Note: the PDK is modified. The flow below ran on IHP SG13G2 with a modified .lib file, in which the cells' delays, pin capacitances and power were randomly rescaled. The results are therefore not those of the original IHP SG13G2. The other PDK files (.lef, .gds, wire RC) are unchanged.

`src/rtl/alu_pkg.sv`:
```
// Shared opcode values and state encoding for the iterative ALU.
package alu_pkg;

    localparam int OP_NOP  = 0;
    localparam int OP_ADD  = 1;
    localparam int OP_SUB  = 2;
    localparam int OP_DIV  = 3;
    localparam int OP_REM  = 4;
    localparam int OP_DIVS = 5;
    localparam int OP_REMS = 6;

    typedef enum logic [1:0] {
        S_IDLE = 2'd0,
        S_DIV  = 2'd1,
        S_DONE = 2'd2
    } state_e;

endpackage

```
`src/rtl/div_step.sv`:
```
// One restoring-division iteration: shift {rem,quot} left by one, trial
// subtract the divisor, keep the difference only if it is non-negative.
module div_step #(
    parameter int WIDTH = 32
) (
    input  logic [WIDTH-1:0] rem_i,
    input  logic [WIDTH-1:0] quot_i,
    input  logic [WIDTH-1:0] divisor_i,
    output logic [WIDTH-1:0] rem_o,
    output logic [WIDTH-1:0] quot_o
);

    logic [WIDTH:0] shifted;
    logic [WIDTH:0] trial;

    // The shifted remainder is below 2*divisor, so bit WIDTH of the
    // (WIDTH+1)-bit difference is a reliable sign bit.
    always_comb begin
        shifted = {rem_i, quot_i[WIDTH-1]};
        trial   = shifted - {1'b0, divisor_i};
        if (!trial[WIDTH]) begin
            rem_o  = trial[WIDTH-1:0];
            quot_o = {quot_i[WIDTH-2:0], 1'b1};
        end else begin
            rem_o  = shifted[WIDTH-1:0];
            quot_o = {quot_i[WIDTH-2:0], 1'b0};
        end
    end

endmodule

```
`src/rtl/alu_iter.sv`:
```
// Multi-cycle ALU: single-cycle ADD/SUB, bit-serial restoring DIV/REM.
// Optional feature macro: ALU_SIGNED_DIV_EN adds signed DIVS/REMS (opcodes
// 5/6); without it those opcodes behave as NOP.
//
// state  | meaning
// IDLE   | waiting for an operation, in_ready high
// DIV    | one quotient bit per clock, WIDTH clocks
// DONE   | result held with out_valid high until out_ready
module alu_iter
    import alu_pkg::*;
#(
    parameter int WIDTH  = 32,
    parameter int CTRL_W = 4
) (
    input  logic              clk,
    input  logic              rstn,
    input  logic              in_valid,
    output logic              in_ready,
    input  logic [CTRL_W-1:0] aluctrl,
    input  logic [WIDTH-1:0]  data_s,
    input  logic [WIDTH-1:0]  data_t,
    output logic              out_valid,
    input  logic              out_ready,
    output logic [WIDTH-1:0]  result,
    output logic              zero,
    output logic              dz
);

    localparam int CNT_W = $clog2(WIDTH + 1);

    state_e             state_q, state_d;
    logic [WIDTH-1:0]   rem_q, rem_d;
    logic [WIDTH-1:0]   quot_q, quot_d;
    logic [WIDTH-1:0]   divisor_q, divisor_d;
    logic [CNT_W-1:0]   cnt_q, cnt_d;
    logic               is_rem_q, is_rem_d;
    logic [WIDTH-1:0]   result_q, result_d;
    logic               zero_q, zero_d;
    logic               dz_q, dz_d;
`ifdef ALU_SIGNED_DIV_EN
    logic               neg_quot_q, neg_quot_d;
    logic               neg_rem_q, neg_rem_d;
`endif

    logic               op_add, op_sub, op_div, op_rem, op_signed;
    logic [WIDTH-1:0]   s_mag, t_mag;
    logic [WIDTH-1:0]   arith_res;
    logic [WIDTH-1:0]   dz_res;
    logic [WIDTH-1:0]   step_rem, step_quot;
    logic [WIDTH-1:0]   final_res;

    div_step #(.WIDTH(WIDTH)) u_div_step (
        .rem_i     (rem_q),
        .quot_i    (quot_q),
        .divisor_i (divisor_q),
        .rem_o     (step_rem),
        .quot_o    (step_quot)
    );

    // Opcode decode; signed variants fold onto the unsigned divider.
    always_comb begin
        op_add    = (aluctrl == CTRL_W'(OP_ADD));
        op_sub    = (aluctrl == CTRL_W'(OP_SUB));
        op_div    = (aluctrl == CTRL_W'(OP_DIV));
        op_rem    = (aluctrl == CTRL_W'(OP_REM));
        op_signed = 1'b0;
`ifdef ALU_SIGNED_DIV_EN
        if (aluctrl == CTRL_W'(OP_DIVS)) begin
            op_div    = 1'b1;
            op_signed = 1'b1;
        end
        if (aluctrl == CTRL_W'(OP_REMS)) begin
            op_rem    = 1'b1;
            op_signed = 1'b1;
        end
`endif
    end

    // Operand magnitudes, single-cycle results and divide-by-zero results.
    always_comb begin
        s_mag = (op_signed && data_s[WIDTH-1]) ? (~data_s + 1'b1) : data_s;
        t_mag = (op_signed && data_t[WIDTH-1]) ? (~data_t + 1'b1) : data_t;
        if (op_add) begin
            arith_res = data_s + data_t;
        end else if (op_sub) begin
            arith_res = data_s - data_t;
        end else begin
            arith_res = '0;
        end
        dz_res = op_div ? {WIDTH{1'b1}} : data_s;
    end

    // Value written on the last divide iteration, sign-corrected if needed.
    always_comb begin
        final_res = is_rem_q ? step_rem : step_quot;
`ifdef ALU_SIGNED_DIV_EN
        if (is_rem_q ? neg_rem_q : neg_quot_q) begin
            final_res = ~final_res + 1'b1;
        end
`endif
    end

    // Next-state and datapath update for the three-state controller.
    always_comb begin
        state_d   = state_q;
        rem_d     = rem_q;
        quot_d    = quot_q;
        divisor_d = divisor_q;
        cnt_d     = cnt_q;
        is_rem_d  = is_rem_q;
        result_d  = result_q;
        zero_d    = zero_q;
        dz_d      = dz_q;
`ifdef ALU_SIGNED_DIV_EN
        neg_quot_d = neg_quot_q;
        neg_rem_d  = neg_rem_q;
`endif
        unique case (state_q)
            S_IDLE: begin
                if (in_valid) begin
                    dz_d = 1'b0;
                    if (op_div || op_rem) begin
                        if (data_t == '0) begin
                            result_d = dz_res;
                            zero_d   = (dz_res == '0);
                            dz_d     = 1'b1;
                            state_d  = S_DONE;
                        end else begin
                            rem_d     = '0;
                            quot_d    = s_mag;
                            divisor_d = t_mag;
                            cnt_d     = CNT_W'(WIDTH);
                            is_rem_d  = op_rem;
`ifdef ALU_SIGNED_DIV_EN
                            neg_quot_d = op_signed && (data_s[WIDTH-1] ^ data_t[WIDTH-1]);
                            neg_rem_d  = op_signed && data_s[WIDTH-1];
`endif
                            state_d   = S_DIV;
                        end
                    end else begin
                        result_d = arith_res;
                        zero_d   = (arith_res == '0);
                        state_d  = S_DONE;
                    end
                end
            end
            S_DIV: begin
                rem_d  = step_rem;
                quot_d = step_quot;
                cnt_d  = cnt_q - 1'b1;
                if (cnt_q == CNT_W'(1)) begin
                    result_d = final_res;
                    zero_d   = (final_res == '0);
                    state_d  = S_DONE;
                end
            end
            S_DONE: begin
                if (out_ready) begin
                    state_d = S_IDLE;
                end
            end
            default: state_d = S_IDLE;
        endcase
    end

    // State and datapath registers; reset aborts any division in flight.
    always_ff @(posedge clk or negedge rstn) begin
        if (!rstn) begin
            state_q   <= S_IDLE;
            rem_q     <= '0;
            quot_q    <= '0;
            divisor_q <= '0;
            cnt_q     <= '0;
            is_rem_q  <= 1'b0;
            result_q  <= '0;
            zero_q    <= 1'b0;
            dz_q      <= 1'b0;
`ifdef ALU_SIGNED_DIV_EN
            neg_quot_q <= 1'b0;
            neg_rem_q  <= 1'b0;
`endif
        end else begin
            state_q   <= state_d;
            rem_q     <= rem_d;
            quot_q    <= quot_d;
            divisor_q <= divisor_d;
            cnt_q     <= cnt_d;
            is_rem_q  <= is_rem_d;
            result_q  <= result_d;
            zero_q    <= zero_d;
            dz_q      <= dz_d;
`ifdef ALU_SIGNED_DIV_EN
            neg_quot_q <= neg_quot_d;
            neg_rem_q  <= neg_rem_d;
`endif
        end
    end

    // in_ready is gated by rstn so it reads low for the whole reset window.
    always_comb begin
        in_ready  = rstn && (state_q == S_IDLE);
        out_valid = (state_q == S_DONE);
        result    = result_q;
        zero      = zero_q;
        dz        = dz_q;
    end

endmodule
```
`config.mk`:
```
export PLATFORM = ihp-sg13g2
export DESIGN_NAME = alu_iter
export DESIGN_NICKNAME = d
export VERILOG_FILES = /design/src/rtl/alu_pkg.sv /design/src/rtl/div_step.sv /design/src/rtl/alu_iter.sv
export SDC_FILE = /design/constraint.sdc
export NUM_CORES = 1
export LEC_CHECK = 0
export BUFFER_PORTS_ARGS = -buffer_cell sg13g2_buf_2
export CAP_MARGIN = 15
export CORE_UTILIZATION = 40
export CTS_BUF_LIST = sg13g2_buf_16
export CTS_CLUSTER_DIAMETER = 40
export DETAILED_ROUTE_END_ITERATION = 12
export LIB_FILES = /design/modified/sg13g2_stdcell_typ_1p20V_25C.lib
export PLACE_DENSITY_LB_ADDON = 0.15
export SLEW_MARGIN = 10
export SYNTH_ARGS = -nofsm -noshare
export SYNTH_HDL_FRONTEND = slang
export SYNTH_SLANG_ARGS = --single-unit
```
`constraint.sdc`:
```
create_clock -name clk -period 4.4 [get_ports clk]
set_input_delay 0.88 -clock clk [delete_from_list [all_inputs] [get_ports clk]]
set_output_delay 0.88 -clock clk [all_outputs]
set_load 0.01 [all_outputs]
```
`ihp-sg13g2_excerpts/config.mk`:
```
# From ihp-sg13g2/config.mk (excerpt)
# The design's config.mk overrides what is set with ?=.
export DONT_USE_CELLS += \
sg13g2_lgcp_1 \
sg13g2_sighold \
sg13g2_slgcp_1 \
sg13g2_dfrbp_2
export IO_PLACER_V ?= Metal2
export IO_PLACER_H ?= Metal3
export CORE_MARGIN ?= 17.5
export PLACE_DENSITY ?= 0.65
export MIN_ROUTING_LAYER    ?= Metal2
export MAX_ROUTING_LAYER    ?= Metal5
```
`ihp-sg13g2_excerpts/tech.lef`:
```
# From ihp-sg13g2/lef/sg13g2_tech.lef (excerpt)
LAYER Metal2
  TYPE ROUTING ;
  DIRECTION VERTICAL ;
  PITCH 0.48 ;
  WIDTH 0.20 ;
END Metal2
LAYER Metal3
  TYPE ROUTING ;
  DIRECTION HORIZONTAL ;
  PITCH 0.42 ;
  WIDTH 0.20 ;
END Metal3
LAYER Metal4
  TYPE ROUTING ;
  DIRECTION VERTICAL ;
  PITCH 0.48 ;
  WIDTH 0.20 ;
END Metal4
LAYER Metal5
  TYPE ROUTING ;
  DIRECTION HORIZONTAL ;
  PITCH 0.42 ;
  WIDTH 0.20 ;
END Metal5
# From ihp-sg13g2/lef/sg13g2_stdcell.lef (excerpt)
SITE CoreSite
  CLASS CORE ;
  SIZE 0.48 BY 3.78 ;
END CoreSite
```
`ihp-sg13g2_excerpts/setRC.tcl`:
```
# From ihp-sg13g2/setRC.tcl (excerpt)
# kohm/um and pF/um, for estimates until the routed wires are extracted.
set_layer_rc -layer Metal2 -resistance 2.53519E-03 -capacitance 1.69121E-04
set_layer_rc -layer Metal3 -resistance 1.54329E-03 -capacitance 1.82832E-04
set_layer_rc -layer Metal4 -resistance 6.31424E-04 -capacitance 1.66454E-04
set_layer_rc -layer Metal5 -resistance 6.84051E-04 -capacitance 8.57431E-05
set_wire_rc -signal -resistance 2.07259E-03 -capacitance 1.73072E-04
set_wire_rc -clock -resistance 2.48603E-03 -capacitance 1.44812E-04
```
`ihp-sg13g2_excerpts/modified/cells.lib`:
```
/* Modified .lib (not the original IHP SG13G2 values) */
/* An excerpt, not the whole library; the values are the modified ones that the flow read. It holds,
   for a selection of cell families, the type with the most total area after synthesis of the first
   run. Some cells of the worst setup path after synthesis of the first run are included. Delay
   tables are given for some arcs of that path, cut to the rows and columns near its slews and
   loads. Of an arc's conditions, only those that set its delay on the path are kept. The other
   tables are samples, cut to their first index points. Other cells, attributes and tables are
   omitted. */
/* /design/modified/sg13g2_stdcell_typ_1p20V_25C.lib (modified) */
library (sg13g2_stdcell_typ_1p20V_25C) {
  delay_model : table_lookup;
  capacitive_load_unit (1,pf);
  leakage_power_unit : "1pW";
  time_unit : "1ns";
  voltage_unit : "1V";
  input_threshold_pct_fall : 50;
  input_threshold_pct_rise : 50;
  nom_voltage : 1.2;
  output_threshold_pct_fall : 50;
  output_threshold_pct_rise : 50;
  slew_lower_threshold_pct_fall : 20;
  slew_lower_threshold_pct_rise : 20;
  slew_upper_threshold_pct_fall : 80;
  slew_upper_threshold_pct_rise : 80;
  power_lut_template (POWER_7x7ds1) {
    variable_1 : input_transition_time;
    variable_2 : total_output_net_capacitance;
  }
  lu_table_template (TIMING_DELAY_7x7ds1) {
    variable_1 : input_net_transition;
    variable_2 : total_output_net_capacitance;
  }
  power_lut_template (passive_POWER_7x1ds1) {
    variable_1 : input_transition_time;
  }
  cell (sg13g2_a21o_1) {
    area : 12.7008;
    pin (X) {
      direction : "output";
      function : "((A1*A2)+B1)";
      timing () {
        related_pin : "B1";
        timing_sense : positive_unate;
        timing_type : combinational;
        when : "(A1 * !A2)";
        cell_rise (TIMING_DELAY_7x7ds1) {
          index_1 ("0.0186, 0.0966, 0.174");
          index_2 ("0.001, 0.0234");
          values ( \
            "0.069291, 0.156128", \
            "0.113903, 0.202784", \
            "0.141742, 0.23368" \
          );
        }
      }
    }
    pin (A1) {
      direction : "input";
      capacitance : 0.00274476;
    }
    pin (A2) {
      direction : "input";
      capacitance : 0.00283541;
    }
    pin (B1) {
      direction : "input";
      capacitance : 0.00265795;
    }
  }
  cell (sg13g2_a221oi_1) {
    area : 14.5152;
    cell_leakage_power : 89.9779;
    pin (Y) {
      direction : "output";
      function : "!((A1*A2)+(B1*B2)+C1)";
    }
    pin (A1) {
      direction : "input";
      capacitance : 0.00299622;
    }
    pin (A2) {
      direction : "input";
      capacitance : 0.00303249;
    }
    pin (B1) {
      direction : "input";
      capacitance : 0.00295378;
    }
    pin (B2) {
      direction : "input";
      capacitance : 0.0030508;
    }
    pin (C1) {
      direction : "input";
      capacitance : 0.00288446;
    }
  }
  cell (sg13g2_and2_1) {
    area : 9.072;
    cell_leakage_power : 107.336;
    pin (X) {
      direction : "output";
      function : "(A*B)";
    }
    pin (A) {
      direction : "input";
      capacitance : 0.00272054;
    }
    pin (B) {
      direction : "input";
      capacitance : 0.00271365;
    }
  }
  cell (sg13g2_and4_1) {
    area : 14.5152;
    pin (X) {
      direction : "output";
      function : "(A*B*C*D)";
      timing () {
        related_pin : "D";
        timing_sense : positive_unate;
        timing_type : combinational;
        cell_rise (TIMING_DELAY_7x7ds1) {
          index_1 ("0.0186, 0.0966, 0.174");
          index_2 ("0.001, 0.0234");
          values ( \
            "0.21928, 0.349349", \
            "0.263162, 0.393831", \
            "0.295391, 0.427703" \
          );
        }
      }
    }
    pin (A) {
      direction : "input";
      capacitance : 0.00253565;
    }
    pin (B) {
      direction : "input";
      capacitance : 0.0026705;
    }
    pin (C) {
      direction : "input";
      capacitance : 0.00266557;
    }
    pin (D) {
      direction : "input";
      capacitance : 0.00267409;
    }
  }
  cell (sg13g2_buf_1) {
    area : 7.2576;
    cell_leakage_power : 90.4599;
    pin (X) {
      direction : "output";
      function : "A";
      internal_power () {
        related_pin : "A";
        rise_power (POWER_7x7ds1) {
          index_1 ("0.0186, 0.0966");
          index_2 ("0.001, 0.0234");
          values ( \
            "0.00405724, 0.00434834", \
            "0.00386457, 0.00410317" \
          );
        }
      }
    }
    pin (A) {
      direction : "input";
      capacitance : 0.00181071;
    }
  }
  cell (sg13g2_buf_2) {
    area : 9.072;
    pin (X) {
      direction : "output";
      function : "A";
      timing () {
        related_pin : "A";
        timing_sense : positive_unate;
        timing_type : combinational;
        cell_rise (TIMING_DELAY_7x7ds1) {
          index_1 ("0.0186, 0.0966");
          index_2 ("0.001, 0.0468");
          values ( \
            "0.0543863, 0.122416", \
            "0.0907031, 0.159781" \
          );
        }
      }
    }
    pin (A) {
      direction : "input";
      capacitance : 0.00209541;
    }
  }
  cell (sg13g2_dfrbpq_1) {
    area : 48.9888;
    cell_leakage_power : 301.204;
    pin (Q) {
      direction : "output";
      function : "IQ";
      timing () {
        related_pin : "CLK";
        timing_sense : non_unate;
        timing_type : rising_edge;
        cell_rise (TIMING_DELAY_7x7ds1) {
          index_1 ("0.0186, 0.0966, 0.174");
          index_2 ("0.001, 0.0234");
          values ( \
            "0.135991, 0.192754", \
            "0.168678, 0.225941", \
            "0.19101, 0.248168" \
          );
        }
      }
    }
    pin (CLK) {
      direction : "input";
      capacitance : 0.00252041;
      internal_power () {
        rise_power (passive_POWER_7x1ds1) {
          index_1 ("0.0186, 0.0966, 0.174");
          values ( \
            "0.00740136, 0.00714254, 0.00716022" \
          );
        }
      }
    }
    pin (D) {
      direction : "input";
      capacitance : 0.00129185;
    }
    pin (RESET_B) {
      direction : "input";
      capacitance : 0.00462886;
    }
    ff (IQ,IQN) {
      clear : "RESET_B'";
      clocked_on : "CLK";
      next_state : "D";
    }
  }
  cell (sg13g2_inv_1) {
    area : 5.4432;
    cell_leakage_power : 59.853;
    pin (Y) {
      direction : "output";
      function : "!(A)";
      timing () {
        related_pin : "A";
        timing_sense : negative_unate;
        timing_type : combinational;
        cell_rise (TIMING_DELAY_7x7ds1) {
          index_1 ("0.0186, 0.0966");
          index_2 ("0.001, 0.0234, 0.039");
          values ( \
            "0.024472, 0.101027, 0.152483", \
            "0.0474017, 0.151581, 0.205087" \
          );
        }
      }
    }
    pin (A) {
      direction : "input";
      capacitance : 0.00309685;
    }
  }
  cell (sg13g2_mux2_1) {
    area : 18.144;
    cell_leakage_power : 162.584;
    pin (X) {
      direction : "output";
      function : "(!S*A0)+(S*A1)";
      timing () {
        related_pin : "A0";
        timing_sense : positive_unate;
        timing_type : combinational;
        cell_rise (TIMING_DELAY_7x7ds1) {
          index_1 ("0.0186, 0.0966");
          index_2 ("0.001, 0.0234");
          values ( \
            "0.0692086, 0.131073", \
            "0.100319, 0.162475" \
          );
        }
      }
    }
    pin (A0) {
      direction : "input";
      capacitance : 0.00247469;
    }
    pin (A1) {
      direction : "input";
      capacitance : 0.0025673;
    }
    pin (S) {
      direction : "input";
      capacitance : 0.00449478;
    }
  }
  cell (sg13g2_nand2_1) {
    area : 7.2576;
    cell_leakage_power : 76.3709;
    pin (Y) {
      direction : "output";
      function : "!(A*B)";
    }
    pin (A) {
      direction : "input";
      capacitance : 0.00230874;
    }
    pin (B) {
      direction : "input";
      capacitance : 0.0023825;
    }
  }
  cell (sg13g2_nand4_1) {
    area : 10.8864;
    pin (Y) {
      direction : "output";
      function : "!(A*B*C*D)";
      timing () {
        related_pin : "B";
        timing_sense : negative_unate;
        timing_type : combinational;
        cell_fall (TIMING_DELAY_7x7ds1) {
          index_1 ("0.0186, 0.0966");
          index_2 ("0.001, 0.0234, 0.039");
          values ( \
            "0.0719354, 0.25169, 0.375247", \
            "0.0980755, 0.284037, 0.408201" \
          );
        }
      }
    }
    pin (A) {
      direction : "input";
      capacitance : 0.00229682;
    }
    pin (B) {
      direction : "input";
      capacitance : 0.00240827;
    }
    pin (C) {
      direction : "input";
      capacitance : 0.00242326;
    }
    pin (D) {
      direction : "input";
      capacitance : 0.00239947;
    }
  }
  cell (sg13g2_nor2_1) {
    area : 7.2576;
    cell_leakage_power : 39.8033;
    pin (Y) {
      direction : "output";
      function : "!(A+B)";
    }
    pin (A) {
      direction : "input";
      capacitance : 0.00307109;
    }
    pin (B) {
      direction : "input";
      capacitance : 0.00294825;
    }
  }
  cell (sg13g2_nor3_1) {
    area : 9.072;
    pin (Y) {
      direction : "output";
      function : "!(A+B+C)";
      timing () {
        related_pin : "B";
        timing_sense : negative_unate;
        timing_type : combinational;
        cell_rise (TIMING_DELAY_7x7ds1) {
          index_1 ("0.0186, 0.0966, 0.174");
          index_2 ("0.001, 0.0234");
          values ( \
            "0.10414, 0.394441", \
            "0.140865, 0.436385", \
            "0.164138, 0.474694" \
          );
        }
      }
    }
    pin (A) {
      direction : "input";
      capacitance : 0.00304109;
    }
    pin (B) {
      direction : "input";
      capacitance : 0.00305248;
    }
    pin (C) {
      direction : "input";
      capacitance : 0.00292775;
    }
  }
  cell (sg13g2_o21ai_1) {
    area : 9.072;
    cell_leakage_power : 115.242;
    pin (Y) {
      direction : "output";
      function : "!((A1+A2)*B1)";
      timing () {
        related_pin : "A2";
        timing_sense : negative_unate;
        timing_type : combinational;
        cell_fall (TIMING_DELAY_7x7ds1) {
          index_1 ("0.0186, 0.0966");
          index_2 ("0.001, 0.0234");
          values ( \
            "0.0428614, 0.145704", \
            "0.0681965, 0.183928" \
          );
        }
      }
      internal_power () {
        related_pin : "B1";
        rise_power (POWER_7x7ds1) {
          index_1 ("0.0186, 0.0966");
          index_2 ("0.001, 0.0234");
          values ( \
            "0.00134639, 0.00175468", \
            "0.00122446, 0.00156704" \
          );
        }
      }
    }
    pin (A1) {
      direction : "input";
      capacitance : 0.00300068;
    }
    pin (A2) {
      direction : "input";
      capacitance : 0.00297313;
    }
    pin (B1) {
      direction : "input";
      capacitance : 0.00285657;
    }
  }
  cell (sg13g2_or2_1) {
    area : 9.072;
    cell_leakage_power : 56.2985;
    pin (X) {
      direction : "output";
      function : "(A+B)";
      timing () {
        related_pin : "A";
        timing_sense : positive_unate;
        timing_type : combinational;
        cell_rise (TIMING_DELAY_7x7ds1) {
          index_1 ("0.0186, 0.0966");
          index_2 ("0.001, 0.0234");
          values ( \
            "0.05073, 0.110107", \
            "0.0841774, 0.144025" \
          );
        }
      }
    }
    pin (A) {
      direction : "input";
      capacitance : 0.00234531;
    }
    pin (B) {
      direction : "input";
      capacitance : 0.00218226;
    }
  }
  cell (sg13g2_xnor2_1) {
    area : 14.5152;
    cell_leakage_power : 124.651;
    pin (Y) {
      direction : "output";
      function : "!(A^B)";
      timing () {
        related_pin : "A";
        timing_sense : non_unate;
        timing_type : combinational;
        cell_rise (TIMING_DELAY_7x7ds1) {
          index_1 ("0.0186, 0.0966, 0.174");
          index_2 ("0.001, 0.0234");
          values ( \
            "0.056028, 0.192007", \
            "0.0843959, 0.22514", \
            "0.102019, 0.253758" \
          );
        }
      }
    }
    pin (A) {
      direction : "input";
      capacitance : 0.00663371;
    }
    pin (B) {
      direction : "input";
      capacitance : 0.00600421;
    }
  }
}
```
The following results are with the modified .lib, not the original.
### Use of the excerpt's cells after synthesis of the first run

Instances and area:

| cell | number | area of all instances (µm²) |
|---|---|---|
| dfrbpq_1 | 139 | 6809.4 |
| o21ai_1 | 207 | 1877.9 |
| buf_1 | 233 | 1691.0 |
| nand2_1 | 233 | 1691.0 |
| a221oi_1 | 97 | 1408.0 |
| nor2_1 | 154 | 1117.7 |
| xnor2_1 | 68 | 987.0 |
| a21o_1 | 69 | 876.4 |
| nor3_1 | 80 | 725.8 |
| inv_1 | 99 | 538.9 |
| mux2_1 | 22 | 399.2 |
| nand4_1 | 34 | 370.1 |
| and2_1 | 34 | 308.4 |
| buf_2 | 28 | 254.0 |
| or2_1 | 22 | 199.6 |
| and4_1 | 13 | 188.7 |
| types not in the excerpt (22) | 518 | 5694.0 |
| all cells | 2050 | 25137.1 |

### Cell delays on the worst setup path before layout of the first run

No wires, ideal clock.

| launch | value |
|---|---|
| path type | input-to-reg |
| input arrival | 0.8800 ns |

Arc by arc:

| cell | arc | edge in and out | input slew (ns) | fanout | load (pF) | arc delay (ns) |
|---|---|---|---|---|---|---|
| buf_1 | A to X | fall to fall | 0.0000 | 10 | 0.0311 | 0.1134 |
| a21oi_1 | B1 to Y | fall to rise | 0.0996 | 1 | 0.0031 | 0.1123 |
| o21ai_1 | A2 to Y | rise to fall | 0.0868 | 1 | 0.0018 | 0.0690 |
| buf_1 | A to X | fall to fall | 0.0417 | 4 | 0.0118 | 0.0865 |
| a221oi_1 | B2 to Y | fall to rise | 0.0449 | 1 | 0.0018 | 0.1632 |
| buf_1 | A to X | rise to rise | 0.1234 | 4 | 0.0115 | 0.1177 |
| or2_1 | A to X | rise to rise | 0.0574 | 1 | 0.0021 | 0.0704 |
| buf_2 | A to X | rise to rise | 0.0192 | 5 | 0.0203 | 0.0834 |
| a21o_1 | A1 to X | rise to rise | 0.0510 | 3 | 0.0074 | 0.1517 |
| and4_1 | A to X | rise to rise | 0.0632 | 1 | 0.0018 | 0.2105 |
| buf_1 | A to X | rise to rise | 0.0557 | 5 | 0.0145 | 0.1021 |
| nor4_1 | B to Y | rise to fall | 0.0670 | 1 | 0.0059 | 0.0935 |
| nor4_2 | A to Y | fall to rise | 0.0685 | 5 | 0.0137 | 0.2978 |
| a21oi_1 | A1 to Y | rise to fall | 0.2602 | 1 | 0.0031 | 0.1496 |
| nor3_1 | B to Y | fall to rise | 0.1031 | 1 | 0.0027 | 0.1656 |
| a21o_1 | B1 to X | rise to rise | 0.1197 | 2 | 0.0054 | 0.1400 |
| nand4_1 | B to Y | rise to fall | 0.0513 | 1 | 0.0031 | 0.0997 |
| nor3_1 | B to Y | fall to rise | 0.0793 | 1 | 0.0027 | 0.1555 |
| and4_1 | D to X | rise to rise | 0.1182 | 1 | 0.0031 | 0.2843 |
| o21ai_1 | A1 to Y | rise to fall | 0.0668 | 1 | 0.0023 | 0.0748 |
| nand3_1 | A to Y | fall to rise | 0.0491 | 1 | 0.0013 | 0.0361 |

| at the end point | value |
|---|---|
| arrival | 3.6571 ns |
| data required time | 4.2944 ns |
| path slack | 0.6374 ns |

The following results are with the modified .lib, not the original.
==> flow_summary.toml, run 1 <==
[floorplan]
die_h_um = 286
n_tap_cell = 0
rows = 65
initial_core_util_pct = 40.9
dieArea_mm2 = 0.0816
boundaryPins = 108
coreArea_mm2 = 0.0614
die_x_um = 286

[finish]
fill_cells = 3912
final_common_cell = "buf_1"
diodes = 0
design_area_mm2 = 0.0282
drive_gt1_share_pct = 10.8
nNetsFinal = 2288
final_cell_mix = "buf_1 (247), nand2_1 (233), o21ai_1 (207)"
area_delta_synth_final_pct = 12.2
finalCoreUtilization_pct = 45.9

[synthesis]
ys_seq_area_share_pct = 27.1
ys_seq_elements = 139
syn-cell-area_mm2 = 0.0251
syn_nets = 2122
ys.flop_type = "dfrbpq_1"
yosysUniqueCellTypes = 38
netlist_instances = 2050
synth_top_cell_area_share_pct = 27.1
syn_avg_cell_area_um2 = 12.3
yosys_warnings = 1
synth.area.top_cells = "dfrbpq_1 (27%), o21ai_1 (7.5%), buf_1 (6.7%), nand2_1 (6.7%), a221oi_1 (5.6%)"
yosysTopAreaCell = "dfrbpq_1"

[critical_path]
cp_num_buf_inv = 1
critPathKind = "input port to flop"
crit_chain = "buf_2 > nand2b_1 > o21ai_1 > and2_1 > nor2_1 > nor3_1 > a21o_1 > and4_1 > and4_1 > and4_1 > nand4_1 > nor4_2 > nand4_1 > nor3_1 > and4_1 > o21ai_1 > nand3_1"
crit_fanout = 5
cpLargestDelayFamily = "simple AND/OR/NAND/NOR gates"
worstSetupStartpointType = "input port"
cp.arrival_ns = 4.32
cp_common_cell = "and4_1"
end_kind = "flop"
worstPathRequired_ns = 4.55
slowest_delay_ns = 0.32
cp_slowest_cell = "and4_1"

[grt]
overflow = 0
grt_max_degree = 17
grt_pass1_wl_mm = 108
grt_usage_pct = 11.5
grt_pass1_vias = 15100
grt_antenna_before_repair = 0

[pwr]
total_power_w = 0.00509
ir_drop_v = 0.00312
leakage_nw = 2040
powerDensity_mw_per_mm2 = 180

[sta]
finalHoldViolCount = 0
drv_fanout = 1
fin_crit_sh_pct = 94.9
whs_ns = 0.254
tightest_slew_ns = 0.950
setup_viol = 0
worst_slack_ns = 0.223
finalMaxSlewViolations = 0
relSlewSlack_pct = 62.1
finalWorstPathRequiredPeriod_ns = 4.18
fin_skew_ns = 0.00534
fmax_mhz = 239

[drt]
drtPass1Iterations = 5
vias_per_cell = 6.88
drt_wl_total_mm = 72.3
wire_per_inst_um = 32.5
drt_iter0_drc = 1114
vias = 15300
ant_nets = 0
drc = 0

[clock_network]
clockRootBuffer = "buf_16"
worstSkewPairLatency_ns = 0.26
htree_levels = 5
holdBufCountCts = 0
clkTransAtPathRegs_ns = 0.02
cts_tree = "done"
cts_buffer_depth = 3
cts_sinks = 139
numCtsBuffers = 49

[placed_design]
dpl_worst_slack_ns = -0.228
hpwlAfterDp_mm = 58.9
port_buffers = 107
dpl_cell_area_mm2 = 0.0258
place_congestion = 0.540

[run_status]
status = "finished, violations left"
violations = "max-fanout violations"

[worst_hold_path]
hold_path.class = "flop to flop"

[run]
cap_violations = 0
## metal layers
metal / global-route usage, % / routed length, um / share of wire [%]
Metal5: 0 / 211 / 0.29
Metal3: 19.9 / 34600 / 48
Metal2: 26.5 / 33800 / 47
Metal4: 0.110 / 3660 / 5.1
## state kept, by name, indices dropped and copies added, names as in the netlist
signal,flops
rem_q,32
cnt_q,6
quot_q,32
divisor_q,32
zero,1
is_rem_q,1
state_q,2
dz,1
result,32
## cells in the mapped netlist, types with 14 or more instances
master / count
nor4_1: 42
nand3_1: 57
a221oi_1: 97
nand2b_1: 75
buf_2: 28
or2_1: 22
and2_1: 34
a21oi_1: 139
buf_1: 233
nor3_1: 80
buf_4: 16
xor2_1: 36
dfrbpq_1: 139
inv_1: 99
nand4_1: 34
or3_1: 14
nand2_1: 233
nor2b_1: 32
xnor2_1: 68
nand3b_1: 24
nor2_1: 154
a21o_1: 69
o21ai_1: 207
a22oi_1: 37
mux2_1: 22
## through the flow
step	setup TNS (ns)	std cells
5_1_grt	-0.0154	2225
6_report	0	2225
4_1_cts	0	2216
3_5_place_dp	-0.228	2155
2_1_floorplan	0	2050
3_3_place_gp	-0.187	2155
## path summary, 6_finish.rpt
check | from | end | slack (ns) | cells past startpoint
min | result[19] | result[19] | 0.25 | 2
min reg2reg | result[19] | result[19] | 0.25 | 2
max reg2reg | rem_q[9] | zero | 0.30 | 22
max in group asynchronous | rstn | rem_q[14] | 2.25 | 7
min in group asynchronous | rstn | result[1] | 0.99 | 2
max | data_s[0] | zero | 0.22 | 17
## logic make-up after synthesis
family | share of synthesized area [%]
buffers and inverters | 12.2
muxes | 1.59
and+or+nand+nor | 29.7
DFF | 27.1
AOI/OAI and AO/OA | 23.5
xor gates and xnor gates | 6.01
## where the power goes
group / internal [W] / total [W] / switching (W)
combinational: 0.000652 / 0.00186 / 0.00120
sequential: 0.00137 / 0.00156 / 0.000187
clock: 0.00115 / 0.00168 / 0.000523
## worst register-to-register path, stage delays in order, from the launching register on
cell,delay [ns]
dfrbpq_1,0.24
nor2b_2,0.27
a21oi_2,0.13
nand3_1,0.07
nand4_1,0.24
nor4_2,0.23
buf_2,0.14
nor4_2,0.06
buf_2,0.12
nor4_2,0.13
buf_2,0.16
nor4_2,0.09
nor4_2,0.30
a21oi_2,0.19
nor4_2,0.29
xnor2_1,0.22
buf_2,0.12
a21oi_1,0.08
buf_2,0.12
nor4_2,0.33
buf_2,0.16
nand4_1,0.22
nand3_1,0.09
## layout make-up
cell class                      instances  area [um2]  area share [%]
Clock inverter                         11        59.9           0.212
Sequential cell                       139        6810            24.1
Inverter                              102         562            1.99
Timing Repair Buffer                  404        3220            11.4
Multi-Input combinational cell       1520       15300            54.4
Clock buffer                           49        2220            7.88
## repair_timing
action | 4_1_cts | 5_1_grt
pin swaps | 1 | 11
setup endpoints to repair | 1 | 19
gates resized for setup | 0 | 10
setup buffers | 1 | 9
Note: power is estimated with default switching activity, not from simulation.
==> run 2: changes to the inputs <==
Settings changed: CORE_ASPECT_RATIO from default to 0.5, REMOVE_ABC_BUFFERS from default to 1.
The following results are with the modified .lib, not the original.
==> run 2 against run 1 <==
Compared with the run above:
- the run still ends with max-fanout violations unresolved
- clock skew up 0.00088 ns
- power up 0.57%
- via count down 2.0%
- final area up 0.26%
- final cell count up 0.54%
==> flow_summary.toml, run 2 (same netlist as run 1, synthesis figures left out) <==
[run_status]
status = "finished, violations left"
violations = "max-fanout violations"

[pwr]
ir_drop_v = 0.00362
seq_power_share_pct = 30.6
switching_share_pct = 38.2
switching_power_w = 0.00195
internal_power_w = 0.00316
pwr-share-comb_pct = 36.4
powerDensity_mw_per_mm2 = 181
clkPwrFrac_pct = 32.9
leakage_nw = 2050

[clock_network]
holdBufCountCts = 0
cts_buffer_depth = 3
clockRootBuffer = "buf_16"
worstSkewPairLatency_ns = 0.27
htree_levels = 5
cts_sinks = 139
cts_tree = "done"
numCtsBuffers = 49
clkTransAtPathRegs_ns = 0.02

[sta]
finalHoldViolCount = 0
tightest_slew_ns = 0.804
setup_viol = 0
whs_ns = 0.251
fin_setup_tns_ns = 0
finalMaxSlewViolations = 0
relSlewSlack_pct = 67.9
fin_crit_sh_pct = 95.7
fin_skew_ns = 0.00622
worst_slack_ns = 0.190
finalWorstPathRequiredPeriod_ns = 4.21
fmax_mhz = 238
drv_fanout = 1

[drt]
vias = 15000
drt_wl_total_mm = 75.3
vias_per_cell = 6.71
dr_wl_metal3_mm = 41.0
drt_iter0_drc = 989
wire_per_inst_um = 33.7
ant_nets = 0
drc = 0
drtPass1Iterations = 5
top_layer = "Metal5"
wl_metal2_mm = 31.4
metal4_length_mm = 2.66

[finish]
area_delta_synth_final_pct = 12.5
drive_gt1_share_pct = 10.1
final_common_cell = "buf_1"
nNetsFinal = 2300
final_cell_mix = "buf_1 (275), nand2_1 (233), o21ai_1 (207)"
diodes = 0
finalCoreUtilization_pct = 45.9

[critical_path]
cp_num_buf_inv = 3
cpLargestDelayFamily = "simple AND/OR/NAND/NOR gates"
critPathKind = "input port to flop"
end_kind = "flop"
slowest_delay_ns = 0.32
worstSetupStartpointType = "input port"
cp_slowest_cell = "and4_1"
worstPathRequired_ns = 4.55
cp.arrival_ns = 4.36
crit_fanout = 7
cp_common_cell = "and4_1"
crit_chain = "buf_2 > inv_1 > a221oi_1 > a221oi_1 > or4_1 > buf_1 > a22oi_1 > a21o_1 > and4_1 > and4_1 > nand4_1 > nor4_1 > nand4_1 > nor3_2 > and4_1 > o21ai_1 > nand3_1"

[worst_hold_path]
hold_path.class = "flop to flop"

[grt]
grt_pass1_wl_mm = 110
grt_antenna_before_repair = 0
grt_pass1_vias = 15200
grt_max_degree = 17
grt_usage_pct = 11.7
overflow = 0

[floorplan]
coreArea_mm2 = 0.0616
rows = 46
boundaryPins = 108
die_x_um = 390
initial_core_util_pct = 40.8
dieArea_mm2 = 0.0827
n_tap_cell = 0
die_h_um = 212

[run]
cap_violations = 0

[placed_design]
place_congestion = 0.548
dpl_worst_slack_ns = 0.0233
port_buffers = 107
hpwlAfterDp_mm = 62.2
==> run 2: changes by cell type in the layout (fill, tap and decap cells not counted), sizes merged <==
cell and change:
buf +12
==> run 2: cell type report <==
class                   instances  area [um2]
fillers                      3873       33300
multi-input cells            1520       15400
flip-flops and latches        139        6810
repair buffers                416        3270
clock buffers                  49        2220
inverters                     102         561
clock inverters                11        59.9
==> run 2: repair_timing <==
item | in CTS | in global routing
endpoints found under the setup margin | 0 | 1
setup buffers | 0 | 3
endpoints found under the hold margin | 0 | 0
resized for setup | 0 | 10
==> run 2: power groups by stage <==
stage	Combinational, W	Sequential, W	Clock, W
final	0.00187	0.00157	0.00169
after floorplan	0.00110	0.00152	0
after detailed placement	0.00180	0.00157	0
after global placement	0.00180	0.00157	0
after global routing	0.00207	0.00159	0.00175
after CTS	0.00181	0.00156	0.00168
==> run 2: through the flow <==
stage	std cells	cell area, um2	power [W]
3_5_place_dp	2174	25900	0.00337
4_1_cts	2234	28200	0.00506
5_1_grt	2237	28300	0.00541
2_1_floorplan	1761	22600	0.00261
3_3_place_gp	2174	25900	0.00336
6_report	2237	28300	0.00512
==> run 2: worst reg2reg max path: cells and delay by family, from the launching register on <==
kind,cells,stage delay [ns]
AOI/OAI and AO/OA,5,0.83
buffers and inverters,7,1.04
DFF,1,0.15
and+or+nand+nor,10,2.03
==> run 2: path summary, 6_finish.rpt <==
kind	from	end	slack [ns]	depth (start not counted)
max	data_t[2]	zero	0.19	17
min	result[19]	result[19]	0.25	2
max reg2reg	divisor_q[23]	zero	0.25	22
min reg2reg	result[19]	result[19]	0.25	2
max in group asynchronous	rstn	rem_q[18]	2.31	7
min in group asynchronous	rstn	state_q[1]	1.02	2
==> run 2: routing by layer <==
layer   vias to the layer above  GRT usage, %
Metal1                     7508             -
Metal2                     7022          22.8
Metal3                      453          23.3
Metal4                       25         0.202
Metal5                        -             0
==> run 3: changes to the inputs <==
Settings changed: CELL_PAD_IN_SITES_DETAIL_PLACEMENT from default to 0, CELL_PAD_IN_SITES_GLOBAL_PLACEMENT from default to 2, CORE_UTILIZATION 40 to 39, PLACE_DENSITY from default to 0.84, PLACE_DENSITY_LB_ADDON 0.15 to default.
The following results are with the modified .lib, not the original.
==> run 3 against run 2 <==
Compared with the run above:
- the run still ends with max-fanout violations unresolved
- sequential power about the same
- largest cell class unchanged
- highest routed layer unchanged
- sequential share of layout area about the same
- largest power group unchanged
- critical endpoint unchanged
- critical path depth unchanged
- non-clock buffer count increased by 6
==> flow_summary.toml, run 3 (same netlist as run 1, synthesis figures left out) <==
[run_status]
status = "finished, violations left"
violations = "max-fanout violations"

[run]
cap_violations = 0

[drt]
vias_per_cell = 6.74
drt_wl_total_mm = 75.3
wire_per_inst_um = 33.6
ant_nets = 0
wl_metal2_mm = 32.6
drt_iter0_drc = 921
drc = 0
vias = 15100
drtPass1Iterations = 5
metal4_length_mm = 2.76
dr_wl_metal3_mm = 39.8

[clock_network]
cts_buffer_depth = 3
clockRootBuffer = "buf_16"
cts_sinks = 139
cts_tree = "done"
numCtsBuffers = 49
clkTransAtPathRegs_ns = 0.02
htree_levels = 5
worstSkewPairLatency_ns = 0.27

[pwr]
leakage_nw = 2180
seq_power_share_pct = 30.2
internal_power_w = 0.00317
ir_drop_v = 0.00407
pwr-share-comb_pct = 36.7
switching_share_pct = 38.2
powerDensity_mw_per_mm2 = 181
clkPwrFrac_pct = 33.1
switching_power_w = 0.00195

[sta]
relSlewSlack_pct = 67.7
finalMaxSlewViolations = 0
drv_fanout = 1
fmax_mhz = 240
whs_ns = 0.269
finalHoldViolCount = 0
fin_skew_ns = 0.0121
finalWorstPathRequiredPeriod_ns = 4.17
fin_crit_sh_pct = 94.8
setup_viol = 0
grt_setup_unrepaired = "yes"
tightest_slew_ns = 0.809

[grt]
overflow = 0
grt_max_degree = 17
grt_usage_pct = 11.4
grt_antenna_before_repair = 0
grt_pass1_wl_mm = 110
grt_pass1_vias = 15000

[critical_path]
cp_common_cell = "nor2_1"
endpoint = "zero"
worstPathRequired_ns = 4.55
r2r_end = "zero"
slowest_delay_ns = 0.43
crit_fanout = 7
critPathKind = "input port to flop"
worstSetupPathDepth = 17
cp_slowest_cell = "and4_1"
crit_chain = "buf_2 > nor2_1 > a221oi_1 > nor2_1 > a221oi_1 > nor2_1 > and4_1 > nor4_1 > nor4_2 > a21oi_1 > a22oi_1 > a21o_1 > nand4_1 > nor3_1 > and4_1 > o21ai_1 > nand3_1"
cp.arrival_ns = 4.33
cp_num_buf_inv = 1
worstSetupStartpointType = "input port"
cpLargestDelayFamily = "simple AND/OR/NAND/NOR gates"
crit_path_start = "data_t[15]"
regToRegSetupSlack_ns = 0.27
timing.rr.start = "divisor_q[23]"
ff2ff_path_depth = 22
end_kind = "flop"

[floorplan]
coreArea_mm2 = 0.0637
die_x_um = 394
dieArea_mm2 = 0.0845
boundaryPins = 108
n_tap_cell = 0
die_h_um = 215
rows = 47
initial_core_util_pct = 39.5

[finish]
instances_no_fill = 2243
area_delta_synth_final_pct = 12.3
drive_gt1_share_pct = 9.59
nNetsFinal = 2306
fill_cells = 4034
final_cell_mix = "buf_1 (283), nand2_1 (233), o21ai_1 (207)"
final_common_cell = "buf_1"
finalCoreUtilization_pct = 44.3
diodes = 0

[placed_design]
place_congestion = 0.510
port_buffers = 107
placed_cells = 2180
hpwlAfterDp_mm = 62.1

[worst_hold_path]
hold_path.class = "flop to flop"
## run 3: routing by layer
| layer | global-route usage, % | up-vias | part of all wire, % |
|---|---|---|---|
| Metal5 | 0 | - | 0.21 |
| Metal2 | 23.3 | 7119 | 43 |
| Metal4 | 0.0560 | 16 | 3.7 |
| Metal3 | 22.3 | 454 | 53 |
| Metal1 | - | 7519 | - |
## run 3: stage by stage
stage	cell area, um2	setup slack [ns]	TNS (ns)	power [W]
final	28200	0.228	0	0.00512
after global routing	28200	-0.0826	-0.0927	0.00541
after CTS	28200	0.128	0	0.00507
after detailed placement	25900	0.0160	0	0.00337
after global placement	25900	0.0715	0	0.00335
after floorplan	22600	-0.225	-0.225	0.00261
## run 3: worst min-delay path, delay by kind of cell (launching register included)
kind / cells / cell delay (ns)
DFF: 1 / 0.16
and+or+nand+nor: 1 / 0.04
AOI/OAI and AO/OA: 1 / 0.04
## run 3: worst min path at each step
stage | start | endpoint | slack (ns) | cells after the start
CTS | result[19] | result[19] | 0.27 | 2
global placement | result[19] | result[19] | 0.25 | 2
floorplan | rem_q[2] | rem_q[2] | 0.24 | 2
detailed placement | result[19] | result[19] | 0.26 | 2
finish | result[19] | result[19] | 0.27 | 2
global route | result[19] | result[19] | 0.28 | 2
## run 3: area by class of cell
cell class                 instances  area, um2  share of cell area, %
sequential                       139       6810                   24.1
multi-input combinational       1520      15300                   54.1
clock inverter                    11       59.9                  0.212
clock buffer                      49       2220                   7.87
timing repair buffer             422       3310                   11.7
inverter                         102        561                   1.99
## run 3: what timing repair did
item / in CTS / in global routing
setup endpoints to repair: 0 / 5
resized for setup: 0 / 1
hold buffers: 0 / 0
setup buffers: 0 / 3
## run 3: power by group through the flow
stage                     registers (W)  clock network (W)  logic (W)
after CTS                       0.00154            0.00170    0.00183
after detailed placement        0.00155                  0    0.00182
after global placement          0.00154                  0    0.00181
after floorplan                 0.00152                  0    0.00110
after global routing            0.00157            0.00176    0.00207
final                           0.00155            0.00170    0.00188
